`config.mk`:
```
export PLATFORM = asap7
export DESIGN_NAME = fp_div_flat
export DESIGN_NICKNAME = d
export VERILOG_FILES = /design/src/rtl/fp_div_if.sv /design/src/rtl/fp_div.sv /design/src/flat_wrapper.sv
export SDC_FILE = /design/constraint.sdc
export NUM_CORES = 1
export LEC_CHECK = 0
export ABC_AREA = 1
export BUFFER_PORTS_ARGS = -buffer_cell BUFx2_ASAP7_75t_R
export CAP_MARGIN = 20
export CORE_UTILIZATION = 51
export CORNER = BC
export CTS_CLUSTER_SIZE = 30
export DETAILED_ROUTE_END_ITERATION = 10
export PLACE_DENSITY = 0.72
export SLEW_MARGIN = 40
export SYNTH_ARGS = -nofsm -noshare
export SYNTH_HDL_FRONTEND = slang
export SYNTH_SLANG_ARGS = --single-unit
```
`constraint.sdc`:
```
# times in ps, capacitances in fF
create_clock -name clk -period 350 [get_ports clk]
set_input_delay 0 -clock clk [delete_from_list [all_inputs] [get_ports clk]]
set_output_delay 0 -clock clk [all_outputs]
set_load 10 [all_outputs]
```
`src/rtl/fp_div_if.sv`:
```
// Operand/result handshake bundle for fp_div. Defining FPDIV_STATUS_EN adds the
// flags field; it must be defined consistently for the interface and the divider.
interface fp_div_if;
  logic        in_valid;
  logic        in_ready;
  logic [31:0] I1;
  logic [31:0] I2;
  logic        out_valid;
  logic        out_ready;
  logic [31:0] out;
`ifdef FPDIV_STATUS_EN
  logic [3:0]  flags;

  modport master (output in_valid, I1, I2, out_ready,
                  input  in_ready, out_valid, out, flags);
  modport slave  (input  in_valid, I1, I2, out_ready,
                  output in_ready, out_valid, out, flags);
`else
  modport master (output in_valid, I1, I2, out_ready,
                  input  in_ready, out_valid, out);
  modport slave  (input  in_valid, I1, I2, out_ready,
                  output in_ready, out_valid, out);
`endif
endinterface

```
`src/rtl/fp_div.sv`:
```
// Iterative IEEE-754 single-precision divider (I1 / I2), restoring mantissa division,
// truncating, denormals flushed. Optional macro FPDIV_STATUS_EN adds the status flags.
module fp_div #(
  parameter int unsigned BITS_PER_CYCLE = 1,
  parameter logic [31:0] NAN_VAL        = 32'hFFFF_FFFF
) (
  input  logic    clk,
  input  logic    rst_n,
  fp_div_if.slave bus
);
  localparam int unsigned QW    = 25;
  localparam int unsigned RW    = 26;
  localparam int unsigned NW    = 24;
  localparam int unsigned EW    = 10;
  localparam int unsigned STEPS = QW / BITS_PER_CYCLE;
  localparam int unsigned CW    = $clog2(STEPS + 1);

  typedef enum logic [1:0] {IDLE, DIVIDE, NORM, DONE} state_t;

  state_t               state;
  logic [RW-1:0]        rem;
  logic [NW-1:0]        div_n;
  logic [QW-1:0]        quo;
  logic [CW-1:0]        cnt;
  logic                 sign;
  logic signed [EW-1:0] exp_q;

  // Operand fields and classification of the offered operands
  logic [7:0]  e1_c, e2_c;
  logic [22:0] m1_c, m2_c;
  logic        a_nan_c, b_nan_c, a_inf_c, b_inf_c, a_zero_c, b_zero_c, sign_c;

  assign e1_c     = bus.I1[30:23];
  assign e2_c     = bus.I2[30:23];
  assign m1_c     = bus.I1[22:0];
  assign m2_c     = bus.I2[22:0];
  assign sign_c   = bus.I1[31] ^ bus.I2[31];
  assign a_zero_c = (e1_c == 8'd0);
  assign b_zero_c = (e2_c == 8'd0);
  assign a_inf_c  = (e1_c == 8'hFF) && (m1_c == 23'd0);
  assign b_inf_c  = (e2_c == 8'hFF) && (m2_c == 23'd0);
  assign a_nan_c  = (e1_c == 8'hFF) && (m1_c != 23'd0);
  assign b_nan_c  = (e2_c == 8'hFF) && (m2_c != 23'd0);

  // Special-case result, highest priority first
  logic        special_c, invalid_c, dbz_c;
  logic [31:0] spec_out_c;

  always_comb begin
    special_c  = 1'b1;
    invalid_c  = 1'b0;
    dbz_c      = 1'b0;
    spec_out_c = NAN_VAL;
    if (a_nan_c || b_nan_c || (a_inf_c && b_inf_c) || (a_zero_c && b_zero_c)) begin
      invalid_c = 1'b1;
    end else if (a_inf_c) begin
      spec_out_c = {sign_c, 8'hFF, 23'd0};
    end else if (b_zero_c) begin
      spec_out_c = {sign_c, 8'hFF, 23'd0};
      dbz_c      = 1'b1;
    end else if (b_inf_c || a_zero_c) begin
      spec_out_c = {sign_c, 31'd0};
    end else begin
      special_c = 1'b0;
    end
  end

  // BITS_PER_CYCLE restoring steps per DIVIDE cycle
  logic [RW-1:0]             rem_nxt_c;
  logic [BITS_PER_CYCLE-1:0] qbits_c;

  always_comb begin
    rem_nxt_c = rem;
    qbits_c   = '0;
    for (int i = 0; i < int'(BITS_PER_CYCLE); i++) begin
      if (rem_nxt_c >= RW'(div_n)) begin
        qbits_c[BITS_PER_CYCLE-1-i] = 1'b1;
        rem_nxt_c                   = rem_nxt_c - RW'(div_n);
      end
      rem_nxt_c = rem_nxt_c << 1;
    end
  end

  // Normalisation of the quotient and exponent range handling
  logic signed [EW-1:0] exp_n_c;
  logic [22:0]          man_c;
  logic                 ovf_c, unf_c;
  logic [31:0]          norm_out_c;

  always_comb begin
    if (quo[QW-1]) begin
      man_c   = quo[23:1];
      exp_n_c = exp_q;
    end else begin
      man_c   = quo[22:0];
      exp_n_c = exp_q - 10'sd1;
    end
    ovf_c = (exp_n_c >= 10'sd255);
    unf_c = (exp_n_c <= 10'sd0);
    if (ovf_c)      norm_out_c = {sign, 8'hFF, 23'd0};
    else if (unf_c) norm_out_c = {sign, 31'd0};
    else            norm_out_c = {sign, exp_n_c[7:0], man_c};
  end

`ifdef FPDIV_STATUS_EN
  logic denorm_c;
  assign denorm_c = (a_zero_c && (m1_c != 23'd0)) || (b_zero_c && (m2_c != 23'd0));
`endif

  always_ff @(posedge clk or negedge rst_n) begin
    if (!rst_n) begin
      state         <= IDLE;
      bus.in_ready  <= 1'b1;
      bus.out_valid <= 1'b0;
      bus.out       <= 32'h0;
      rem           <= '0;
      div_n         <= '0;
      quo           <= '0;
      cnt           <= '0;
      sign          <= 1'b0;
      exp_q         <= '0;
`ifdef FPDIV_STATUS_EN
      bus.flags     <= 4'h0;
`endif
    end else begin
      case (state)
        IDLE: begin
          if (bus.in_valid) begin
            sign         <= sign_c;
            rem          <= RW'({|e1_c, m1_c});
            div_n        <= {|e2_c, m2_c};
            exp_q        <= $signed({2'b00, e1_c}) - $signed({2'b00, e2_c}) + 10'sd127;
            quo          <= '0;
            cnt          <= '0;
            bus.in_ready <= 1'b0;
`ifdef FPDIV_STATUS_EN
            bus.flags    <= {invalid_c, dbz_c, 1'b0, denorm_c};
`endif
            if (special_c) begin
              bus.out       <= spec_out_c;
              bus.out_valid <= 1'b1;
              state         <= DONE;
            end else begin
              state <= DIVIDE;
            end
          end
        end
        DIVIDE: begin
          rem <= rem_nxt_c;
          quo <= QW'({quo, qbits_c});
          if (cnt == CW'(STEPS - 1)) begin
            cnt   <= '0;
            state <= NORM;
          end else begin
            cnt <= cnt + CW'(1);
          end
        end
        NORM: begin
          bus.out       <= norm_out_c;
          bus.out_valid <= 1'b1;
`ifdef FPDIV_STATUS_EN
          bus.flags[1]  <= ovf_c;
          bus.flags[0]  <= bus.flags[0] | unf_c;
`endif
          state         <= DONE;
        end
        DONE: begin
          if (bus.out_ready) begin
            bus.out_valid <= 1'b0;
            bus.in_ready  <= 1'b1;
            state         <= IDLE;
          end
        end
        default: state <= IDLE;
      endcase
    end
  end
endmodule

```
`src/flat_wrapper.sv`:
```
// flat-port wrapper written by rule: the top's interface ports become plain ports
module fp_div_flat 
#(
  parameter int unsigned BITS_PER_CYCLE = 1,
  parameter logic [31:0] NAN_VAL        = 32'hFFFF_FFFF
)
  (clk, rst_n, bus_in_valid, bus_I1, bus_I2, bus_out_ready, bus_in_ready, bus_out_valid, bus_out);
  fp_div_if bus_i ();
  input  logic clk;
  input  logic rst_n;
  input wire logic [$bits(bus_i.in_valid)-1:0] bus_in_valid;
  input wire logic [$bits(bus_i.I1)-1:0] bus_I1;
  input wire logic [$bits(bus_i.I2)-1:0] bus_I2;
  input wire logic [$bits(bus_i.out_ready)-1:0] bus_out_ready;
  output wire logic [$bits(bus_i.in_ready)-1:0] bus_in_ready;
  output wire logic [$bits(bus_i.out_valid)-1:0] bus_out_valid;
  output wire logic [$bits(bus_i.out)-1:0] bus_out;
  assign bus_i.in_valid = bus_in_valid;
  assign bus_i.I1 = bus_I1;
  assign bus_i.I2 = bus_I2;
  assign bus_i.out_ready = bus_out_ready;
  assign bus_in_ready = bus_i.in_ready;
  assign bus_out_valid = bus_i.out_valid;
  assign bus_out = bus_i.out;
  fp_div #(.BITS_PER_CYCLE(BITS_PER_CYCLE), .NAN_VAL(NAN_VAL)) u_core (.clk(clk), .rst_n(rst_n), .bus(bus_i));
endmodule
```
==> flow_summary.yaml, run 1 <==
outcome:
  outcome: "complete, no violations"
timing:
  finalSetupTns_ps: 0
  finalCriticalPeriod_ps: 309.0
  timing.final.hold_violations: 0
  maxSlewHeadroom_pct: 61.50
  rsz0062_at_grt: "no"
  fin_crit_sh_pct: 88.30
  fin_worst_skew_ps: 5.197
  fmax_ghz: 3.236
  tightestPinTransition_ps: 123.2
  setup_viol: 0
  drv_slew: 0
  setup_ws_ps: 40.96
synth:
  synth_comb_area_leader: "simple AND/OR/NAND/NOR gates"
  synth_top_area_share_pct: 32.08
  synth_compound_area_share_pct: 26.00
  synth_cell_types: 32
  yosysTopAreaCell: "DFFASRHQNx1"
  synth_area_leaders: "DFFASRHQNx1 32%, AOI21x1 11%, NOR2x1 10%, OAI21x1 6.5%, NAND2x1 6.1%"
  netlist_instances: 1206
  synth_seq_cells: 127
  yosys.area_share.adder_pct: 0.7092
  syn_area_um2: 150.1
  synth_warnings: 1
  syn_avg_cell_area_um2: 0.1245
  synth_seq_area_share_pct: 32.08
  synth_flop_cell: "DFFASRHQNx1"
  synthArstFlopShare_pct: 100.0
  synth_xor_area_share_pct: 6.412
  yosys.area_share.simple_pct: 26.33
clock_network:
  root_buffer: "BUFx4"
  cts_max_path_buffers: 2
  clock_latency_ps: 64
  cts-resized-gates: 0
  htreeDepth: 4
  cts_made_buffers: 17
  clock-sinks: 127
  cts_tree: "built"
  clk_pin_slew_ps: 13
die:
  die-area_um2: 366.9
  initial_core_util_pct: 51.54
  dieHeight_um: 19.15
  ios: 102
  coreArea_um2: 291.2
  die_w_um: 19.15
  num_rows: 63
setup_path:
  crit_family: "buffers and inverters"
  crit_arrival_ps: 357
  rr_startpoint: "u_core.div_n[1]$_DFFE_PN0P_"
  critPathRequiredTime_ps: 398
  worstPathMaxFanout: 17
  r2r_cells: 13
  crit_chain: "INVx1, FAx1, INVx1, NOR3x1, OAI21x1, OAI21x1, NAND2x1, NAND2x1, BUFx3, AOI21x1, OAI21x1, AOI21x1, BUFx2"
  timing.rr.end: "u_core.rem[6]$_DFFE_PN0P_"
  endpoint_kind: "flop"
  slowest_stage: "DFFASRHQNx1"
  cp.buffers_inverters: 4
  cp_common_cell: "OAI21x1"
  worst_setup_path_start_kind: "flop"
  rrSetupSlack_ps: 41
  crit_type: "reg2reg"
  cpPeakStageDelay_ps: 54
worst_hold_path:
  hold_end: "u_core.exp_q[2]$_DFFE_PN0P_"
  min_path_cells: 7
  hp-class: "in2reg"
  hold_path.startpoint: "bus_I1[23]"
route:
  wl_per_cell_um: 1.665
  ant_nets: 0
  drt-total-wl_um: 3028
  vias_per_cell: 6.334
  dr_total_vias: 11520
  drt-pass1-iter-count: 4
  drtIter0Drc: 279
  drc: 0
placement:
  dp.cells: 1527
  pre_cts_slack_ps: 59.37
  placement.io_buffers: 101
  place_congestion: 0.5669
  place_hpwl_um: 2142
cells_and_area:
  finalNetCount: 1751
  fin_cells: 1819
  area_growth_syn_to_layout_pct: 26.08
  diodes: 0
  drive_above_1_share_pct: 30.95
power_and_ir_drop:
  fin_total_pwr_mw: 5.572
  ir_drop_v: 0.01091
  power_density_mw_per_mm2: 29450
  p_leak_nw: 98.74
job:
  maxCapViolCount: 0
global_route:
  grt_max_degree: 54
  grt_pass1_wl_um: 5095
  grt_pass1_vias: 11180
  groute.usage.overall_pct: 10.47
  grt-ovfl-total: 0
-- cell usage in the layout, fill, tap and decap left out, types with 2 or more instances in the layout --
cell type | netlist | final
AO21x1 | 103 | 103
BUFx10 | 0 | 16
AO32x1 | 27 | 27
OR2x2 | 3 | 3
INVx3 | 0 | 4
AND2x2 | 32 | 32
OA21x2 | 4 | 4
FAx1 | 2 | 2
BUFx6f | 2 | 5
XNOR2x2 | 24 | 24
INVx4 | 1 | 3
NOR3x1 | 37 | 37
NOR2x1 | 175 | 175
NAND3x1 | 13 | 13
OR3x1 | 3 | 3
DFFASRHQNx1 | 127 | 127
AOI21x1 | 139 | 139
AND3x1 | 13 | 12
AOI22x1 | 2 | 2
AND4x1 | 6 | 6
OR4x1 | 14 | 14
TIEHIx1 | 1 | 127
NAND2x1 | 104 | 104
BUFx2 | 49 | 360
INVx1 | 193 | 193
XOR2x2 | 36 | 36
BUFx3 | 2 | 18
INVx5 | 0 | 4
MAJx2 | 5 | 5
OAI21x1 | 84 | 84
-- per-stage QoR --
stage	instance area, um2	hold WS, ps	util (%)
2_1_floorplan	155.6	-25.79	-
3_3_place_gp	164.7	15.85	56.57
6_report	189.2	1.326	64.99
3_5_place_dp	164.7	16.05	56.57
5_1_grt	189.2	0.2034	64.99
4_1_cts	188.4	0.5501	64.69
-- worst max-delay path by stage --
stage	from	to	slack (ps)	cells after the start
2_1_floorplan	u_core.exp_q[1]$_DFFE_PN0P_	u_core.bus.out[10]$_DFFE_PN0P_	74	12
3_3_place_gp	u_core.rem[0]$_DFFE_PN0P_	u_core.rem[21]$_DFFE_PN0P_	64	13
3_5_place_dp	u_core.div_n[1]$_DFFE_PN0P_	u_core.rem[21]$_DFFE_PN0P_	59	12
4_1_cts	u_core.div_n[1]$_DFFE_PN0P_	u_core.rem[21]$_DFFE_PN0P_	43	13
5_1_grt	u_core.div_n[1]$_DFFE_PN0P_	u_core.rem[6]$_DFFE_PN0P_	27	13
6_report	u_core.div_n[1]$_DFFE_PN0P_	u_core.rem[6]$_DFFE_PN0P_	41	13
-- where the power goes --
part | leakage (nW) | internal (mW) | switching [mW] | total (mW)
Combinational | 79.6 | 1.60 | 2.32 | 3.92
Sequential | 14.7 | 0.825 | 0.252 | 1.08
Clock | 4.38 | 0.326 | 0.254 | 0.580
-- per-layer routing --
layer / GRT usage, % / wire length [um] / up-vias
M7: 0 / 0 / -
M6: 0 / 0 / 0
M5: 2.801 / 96 / 0
M4: 2.046 / 255 / 89
M3: 23.16 / 1617 / 489
M2: 22.73 / 1058 / 6218
M1: - / - / 4726
-- synthesized netlist by cell type, drive strengths merged, types with 13 or more instances --
cell type,count
XOR2,36
NAND2,105
AO32,27
DFFASRHQN,127
BUF,54
NOR2,176
OAI21,84
AOI21,139
OR4,14
INV,194
AND3,13
AO21,103
XNOR2,24
AND2,32
NAND3,14
NOR3,37
-- layout make-up --
cell class / instances / area, um2
clock inverters: 11 / 1.196
fillers: 1519 / 101.9
multi-input cells: 830 / 89.23
well taps: 126 / 3.674
clock buffers: 20 / 3.849
flip-flops and latches: 127 / 48.14
repair buffers: 384 / 29.06
tie cells: 127 / 5.555
inverters: 194 / 8.529
-- cell families (layout without fill, tap and decap cells) --
| kind of cell | Yosys count | count (layout) |
|---|---|---|
| AO/OA/AOI/OAI | 360 | 360 |
| XOR/XNOR | 60 | 60 |
| adder cells (fa/ha/maj) | 7 | 7 |
| buffers and inverters | 248 | 609 |
| flip-flops | 127 | 127 |
| other | 1 | 127 |
| AND/OR/NAND/NOR | 403 | 403 |
-- state kept, by name (all words and copies together), names as in the netlist --
register / count
u_core.cnt: 5
u_core.bus.out_valid: 1
u_core.exp_q: 10
u_core.bus.in_ready: 1
u_core.rem: 26
u_core.state: 2
u_core.bus.out: 32
u_core.quo: 25
u_core.sign: 1
u_core.div_n: 24
-- what timing repair did --
item,4_1_cts,5_1_grt
setup buffers,0,0
endpoints found under the setup margin,0,0
hold endpoints to repair,115,12
hold buffers,255,4
-- worst register-to-register path, delay by kind of cell (launching register included) --
family                     cells  stage delay, ps
AOI/OAI and AO/OA              5              81
adders and majority gates      1              27
buffers and inverters          4              88
DFF                            1              54
and+or+nand+nor                3              44
Power figures use the tool's default switching activity.
==> inputs of run 2 (changes only) <==
--- a/config.mk
+++ b/config.mk
@@ -10,6 +10,7 @@
 export CAP_MARGIN = 20
 export CORE_UTILIZATION = 51
 export CORNER = BC
+export CTS_BUF_LIST = BUFx4_ASAP7_75t_R
 export CTS_CLUSTER_SIZE = 30
 export DETAILED_ROUTE_END_ITERATION = 10
 export PLACE_DENSITY = 0.72
==> flow_summary.yaml, run 2 (synthesis gave the netlist of run 1 again) <==
outcome:
  outcome: "complete, no violations"
timing:
  fmax_ghz: 3.240
  tightestPinTransition_ps: 126.5
  setup_viol: 0
  timing.final.hold_violations: 0
  fin_hold_ws_ps: 2.795
  fin_crit_sh_pct: 88.18
  fin_worst_skew_ps: 4.338
  finalCriticalPeriod_ps: 308.6
  finalSetupTns_ps: 0
  maxSlewHeadroom_pct: 60.48
  setup_ws_ps: 41.36
  rsz0062_at_grt: "no"
  drv_slew: 0
cells_and_area:
  largest_reg_flops: 32
  fin_util_pct: 63.24
  fin_area_um2: 184.1
  regMostFlops: "u_core.bus.out"
  diodes: 0
  drive_above_1_share_pct: 29.15
  layout_commonest_cell: "BUFx2"
  finalNetCount: 1708
  area_growth_syn_to_layout_pct: 22.69
  final_cell_mix: "316 x BUFx2, 193 x INVx1, 175 x NOR2x1"
  reg_top3: "u_core.bus.out x32, u_core.rem x26, u_core.quo x25"
clock_network:
  clk_pin_slew_ps: 19
  htreeDepth: 4
  cts_tree: "built"
  cts_max_path_buffers: 2
  clock_latency_ps: 56
  cts_made_buffers: 17
  root_buffer: "BUFx4"
  clock-sinks: 127
  cts_hold_buf: 216
  post-cts-setup-buffer-count: 0
  cts-resized-gates: 0
setup_path:
  cp.buffers_inverters: 4
  worstPathMaxFanout: 17
  slowest_stage: "DFFASRHQNx1"
  cpPeakStageDelay_ps: 56
  crit_type: "reg2reg"
  worst_setup_path_start_kind: "flop"
  cp_common_cell: "OAI21x1"
  crit_family: "buffers and inverters"
  endpoint_kind: "flop"
  critPathRequiredTime_ps: 392
  crit_arrival_ps: 350
  crit_chain: "INVx1, FAx1, INVx1, NOR3x1, OAI21x1, OAI21x1, NAND2x1, NAND2x1, BUFx3, AOI21x1, OAI21x1, AOI21x1, BUFx2"
global_route:
  groute.usage.overall_pct: 10.04
  grt_max_degree: 53
  grt-ovfl-total: 0
  grt_pass1_vias: 10950
  grt_pass1_wl_um: 4917
route:
  drtIter0Drc: 292
  highest_layer: "M5"
  drt-total-wl_um: 2883
  wirelength_m2_um: 1028
  wl_per_cell_um: 1.623
  dr_total_vias: 11280
  drt-pass1-iter-count: 4
  wl_m3_um: 1544
  drc: 0
  vias_per_cell: 6.354
  ant_nets: 0
  m4WireLength_um: 247
die:
  ios: 102
  num_rows: 63
  die_w_um: 19.15
  coreArea_um2: 291.2
  die-area_um2: 366.9
  initial_core_util_pct: 51.54
  dieHeight_um: 19.15
placement:
  place_congestion: 0.5669
  dpl_cell_area_um2: 164.7
  placement.io_buffers: 101
  place_hpwl_um: 2142
  pre_cts_slack_ps: 59.37
job:
  maxCapViolCount: 0
power_and_ir_drop:
  power_density_mw_per_mm2: 28970
  p_leak_nw: 94.60
  ir_drop_v: 0.01097
worst_hold_path:
  hp-class: "in2reg"
-- run 2: cell types whose count changed in the layout (fill, tap and decap cells not counted) --
| cell | before | now |
|---|---|---|
| BUFx12 | 1 | 0 |
| BUFx4 | 1 | 18 |
| BUFx2 | 360 | 316 |
| BUFx10 | 16 | 1 |
| BUFx12f | 1 | 0 |
| INVx2 | 0 | 2 |
| BUFx8 | 1 | 0 |
-- run 2: path summary, 6_finish.rpt --
| kind | from | to | slack (ps) | cells past startpoint |
|---|---|---|---|---|
| max in group asynchronous | rst_n | u_core.bus.out[12]$_DFFE_PN0P_ | 257 | 9 |
| max | u_core.div_n[1]$_DFFE_PN0P_ | u_core.rem[6]$_DFFE_PN0P_ | 41 | 13 |
| min reg2reg | u_core.rem[25]$_DFFE_PN0P_ | u_core.rem[25]$_DFFE_PN0P_ | 37 | 1 |
| max reg2reg | u_core.div_n[1]$_DFFE_PN0P_ | u_core.rem[6]$_DFFE_PN0P_ | 41 | 13 |
| min in group asynchronous | rst_n | u_core.bus.in_ready$_DFFE_PN1P_ | 11 | 7 |
| min | bus_I1[23] | u_core.exp_q[1]$_DFFE_PN0P_ | 3 | 6 |
-- run 2: routing by layer --
| layer | track usage (%) | up-vias |
|---|---|---|
| M3 | 22.30 | 480 |
| M2 | 22.10 | 6102 |
| M1 | - | 4640 |
| M7 | 0 | - |
| M6 | 0 | 0 |
| M5 | 1.782 | 0 |
| M4 | 2.357 | 62 |
-- run 2: cell type report --
cell class / instances / area [um2]
inverters: 194 / 8.529
clock buffers: 18 / 1.837
flip-flops and latches: 127 / 48.14
clock inverters: 13 / 1.312
repair buffers: 341 / 25.86
fillers: 1569 / 107.0
well taps: 126 / 3.674
tie cells: 127 / 5.555
multi-input cells: 830 / 89.23
-- run 2: power breakdown --
part / internal [mW] / switching (mW) / total, mW
Clock: 0.145 / 0.232 / 0.377
Sequential: 0.821 / 0.251 / 1.07
Combinational: 1.59 / 2.30 / 3.89
-- run 2: stage by stage --
stage	cells	power (mW)
after detailed placement	1527	4.687
final	1776	5.334
after global routing	1776	5.551
after floorplan	1332	4.339
after global placement	1527	4.661
after CTS	1774	5.330
-- run 2: worst register-to-register path, stage by stage, from the launching register on --
cell         delay [ps]
DFFASRHQNx1          56
INVx1                22
FAx1                 27
INVx1                16
NOR3x1               16
OAI21x1              19
OAI21x1              19
NAND2x1              14
NAND2x1              14
BUFx3                35
AOI21x1              20
OAI21x1              12
AOI21x1              10
BUFx2                14
==> inputs of run 3 (changes only) <==
--- a/config.mk
+++ b/config.mk
@@ -5,7 +5,6 @@
 export SDC_FILE = /design/constraint.sdc
 export NUM_CORES = 1
 export LEC_CHECK = 0
-export ABC_AREA = 1
 export BUFFER_PORTS_ARGS = -buffer_cell BUFx2_ASAP7_75t_R
 export CAP_MARGIN = 20
 export CORE_UTILIZATION = 51
==> flow_summary.yaml, run 3 <==
clock_network:
  cts-resized-gates: 0
  post-cts-setup-buffer-count: 0
  htreeDepth: 4
  root_buffer: "BUFx4"
  clock_latency_ps: 58
  cts_made_buffers: 17
  cts_max_path_buffers: 2
  cts_hold_buf: 189
  cts_tree: "built"
  clk_pin_slew_ps: 20
  clock-sinks: 127
synth:
  synth_seq_cells: 127
  synth_common_cells: "127 x DFFASRHQNx1, 125 x INVx1, 79 x AO21x1, 70 x AND2x2, 66 x XNOR2x2"
  synthArstFlopShare_pct: 100.0
  synth_most_common_cell: "DFFASRHQNx1"
  synth_cell_types: 47
  synth_area_leaders: "DFFASRHQNx1 36%, XNOR2x2 7.9%, AO21x1 5.1%, AND2x2 4.6%, NAND2x1 4.2%"
  synth_seq_area_share_pct: 35.85
  synth_flop_cell: "DFFASRHQNx1"
  netlist_instances: 984
  syn_avg_cell_area_um2: 0.1365
  yosysTopAreaCell: "DFFASRHQNx1"
  syn_area_um2: 134.3
  synth_warnings: 1
  synth_top_area_share_pct: 35.85
route:
  vias_per_cell: 7.421
  drc: 0
  wl_per_cell_um: 2.099
  dr_total_vias: 11240
  drt-pass1-iter-count: 4
  drtIter0Drc: 287
  drt-total-wl_um: 3178
  ant_nets: 0
placement:
  dp.cells: 1291
  dpl_cell_area_um2: 148.2
  placement.io_buffers: 101
  place_congestion: 0.6146
  place_hpwl_um: 2233
timing:
  fin_hold_ws_ps: 2.861
  drv_slew: 0
  tightestPinTransition_ps: 140.6
  fin_worst_skew_ps: 5.333
  finalCriticalPeriod_ps: 333.7
  maxSlewHeadroom_pct: 56.07
  setup_viol: 0
  rsz0062_at_grt: "no"
  timing.final.hold_violations: 0
  fin_crit_sh_pct: 95.33
  fmax_ghz: 2.997
  finalSetupTns_ps: 0
power_and_ir_drop:
  clockPowerShare_pct: 8.8
  power_switching_share_pct: 44.44
  p_leak_nw: 91.36
  pwr-share-seq_pct: 23.6
  ir_drop_v: 0.009824
  power_density_mw_per_mm2: 29380
  fin_total_pwr_mw: 4.917
  p_int_mw: 2.732
  power_switching_mw: 2.185
  comb_power_share_pct: 67.6
setup_path:
  r2r_cells: 13
  endpoint_kind: "flop"
  worstPathMaxFanout: 14
  critPathRequiredTime_ps: 392
  crit_type: "reg2reg"
  startpoint: "u_core.div_n[0]$_DFFE_PN0P_"
  rr_startpoint: "u_core.div_n[0]$_DFFE_PN0P_"
  timing.rr.end: "u_core.rem[20]$_DFFE_PN0P_"
  crit_arrival_ps: 376
  endpoint: "u_core.rem[20]$_DFFE_PN0P_"
  rrSetupSlack_ps: 16
  worst_setup_path_start_kind: "flop"
global_route:
  grt-ovfl-total: 0
  grt_max_degree: 50
  grt_pass1_vias: 10340
  groute.usage.overall_pct: 11.68
  grt_pass1_wl_um: 5019
outcome:
  outcome: "complete, no violations"
cells_and_area:
  fin_cells: 1514
  layout_commonest_cell: "BUFx2"
  final_cell_mix: "291 x BUFx2, 127 x DFFASRHQNx1, 127 x TIEHIx1"
  fin_area_um2: 167.4
  reg_top3: "u_core.bus.out x32, u_core.rem x26, u_core.quo x25"
  regMostFlops: "u_core.bus.out"
  diodes: 0
  largest_reg_flops: 32
  finalNetCount: 1453
  area_growth_syn_to_layout_pct: 24.63
  fillers: 1326
  drive_above_1_share_pct: 45.42
die:
  initial_core_util_pct: 52.04
  num_rows: 59
  ios: 102
  dieHeight_um: 18.23
  coreArea_um2: 258.1
  die-area_um2: 332.2
  die_w_um: 18.23
worst_hold_path:
  hp-class: "in2reg"
  hold_path.startpoint: "bus_I2[5]"
job:
  maxCapViolCount: 0
==> run 3: cell count changes after synthesis, moves of 31 or more <==
cell	previous run	this run
NOR2x1	175	25
AOI21x1	139	6
INVx1	193	125
OAI21x1	84	24
OA211x2	0	46
OA21x2	4	47
XNOR2x2	24	66
NAND2x1	104	65
AND2x2	32	70
NOR3x1	37	3
XOR2x2	36	5
==> run 3: worst min-delay path by stage <==
stage | to | slack (ps) | cells after the start
6_report | u_core.div_n[5]$_DFFE_PN0P_ | 3 | 6
5_1_grt | u_core.div_n[9]$_DFFE_PN0P_ | 0.4 | 6
4_1_cts | u_core.rem[10]$_DFFE_PN0P_ | 0.3 | 6
3_5_place_dp | u_core.exp_q[7]$_DFFE_PN0P_ | 4 | 1
3_3_place_gp | u_core.div_n[10]$_DFFE_PN0P_ | 16 | 2
2_1_floorplan | u_core.bus.in_ready$_DFFE_PN1P_ | -26 | 0
==> run 3: cell type report <==
type                            count  area (um2)  area share (%)
Tap cell                          118       3.441           2.056
Inverter                          125       5.468           3.267
Clock inverter                     15       3.528           2.108
Timing Repair Buffer              307       23.14           13.82
Tie cell                          127       5.555           3.319
Multi-Input combinational cell    678       76.37           45.63
Clock buffer                       17       1.735           1.037
Sequential cell                   127       48.14           28.76
==> run 3: stage by stage <==
| stage | utilization (%) | setup slack [ps] |
|---|---|---|
| 4_1_cts | 64.80 | 25.75 |
| 2_1_floorplan | - | 48.26 |
| 3_5_place_dp | 57.42 | 31.91 |
| 3_3_place_gp | 57.18 | 34.77 |
| 6_report | 64.86 | 16.34 |
| 5_1_grt | 64.86 | 11.50 |
==> run 3: power by group through the flow <==
stage                     sequential [mW]  combinational [mW]  clock (mW)
after floorplan                      1.10                2.91           0
after global placement               1.17                3.13           0
after detailed placement             1.18                3.14           0
after CTS                            1.16                3.28       0.433
after global routing                 1.18                3.43       0.450
final                                1.16                3.32       0.433
==> run 3: per-layer routing <==
| layer | track usage (%) | share of wire, % | wire length [um] |
|---|---|---|---|
| M2 | 27.33 | 34 | 1075 |
| M4 | 3.288 | 13 | 413 |
| M7 | 0 | 0 | 0 |
| M6 | 0 | 0.094 | 3 |
| M5 | 2.722 | 2.9 | 93 |
| M3 | 23.90 | 50 | 1592 |
==> run 3: logic make-up after synthesis <==
group | count (synthesis) | synth area share, %
flops | 127 | 35.85
compound gates | 315 | 27.35
simple gates | 277 | 19.30
fa+ha+maj | 10 | 1.086
other cells | 1 | 0.03257
buf+inv | 178 | 7.252
xor+xnor | 76 | 9.130
==> run 3: critical path, stage by stage, from the launching register on <==
cell         delay (ps)
DFFASRHQNx1          45
INVx1                13
AND2x2               17
FAx1                 19
MAJx2                27
OA211x2              27
OA211x2              28
OA21x2               29
OAI21x1              23
BUFx6f               21
OR3x1                15
XNOR2x2              25
AOI221x1             11
BUFx2                17
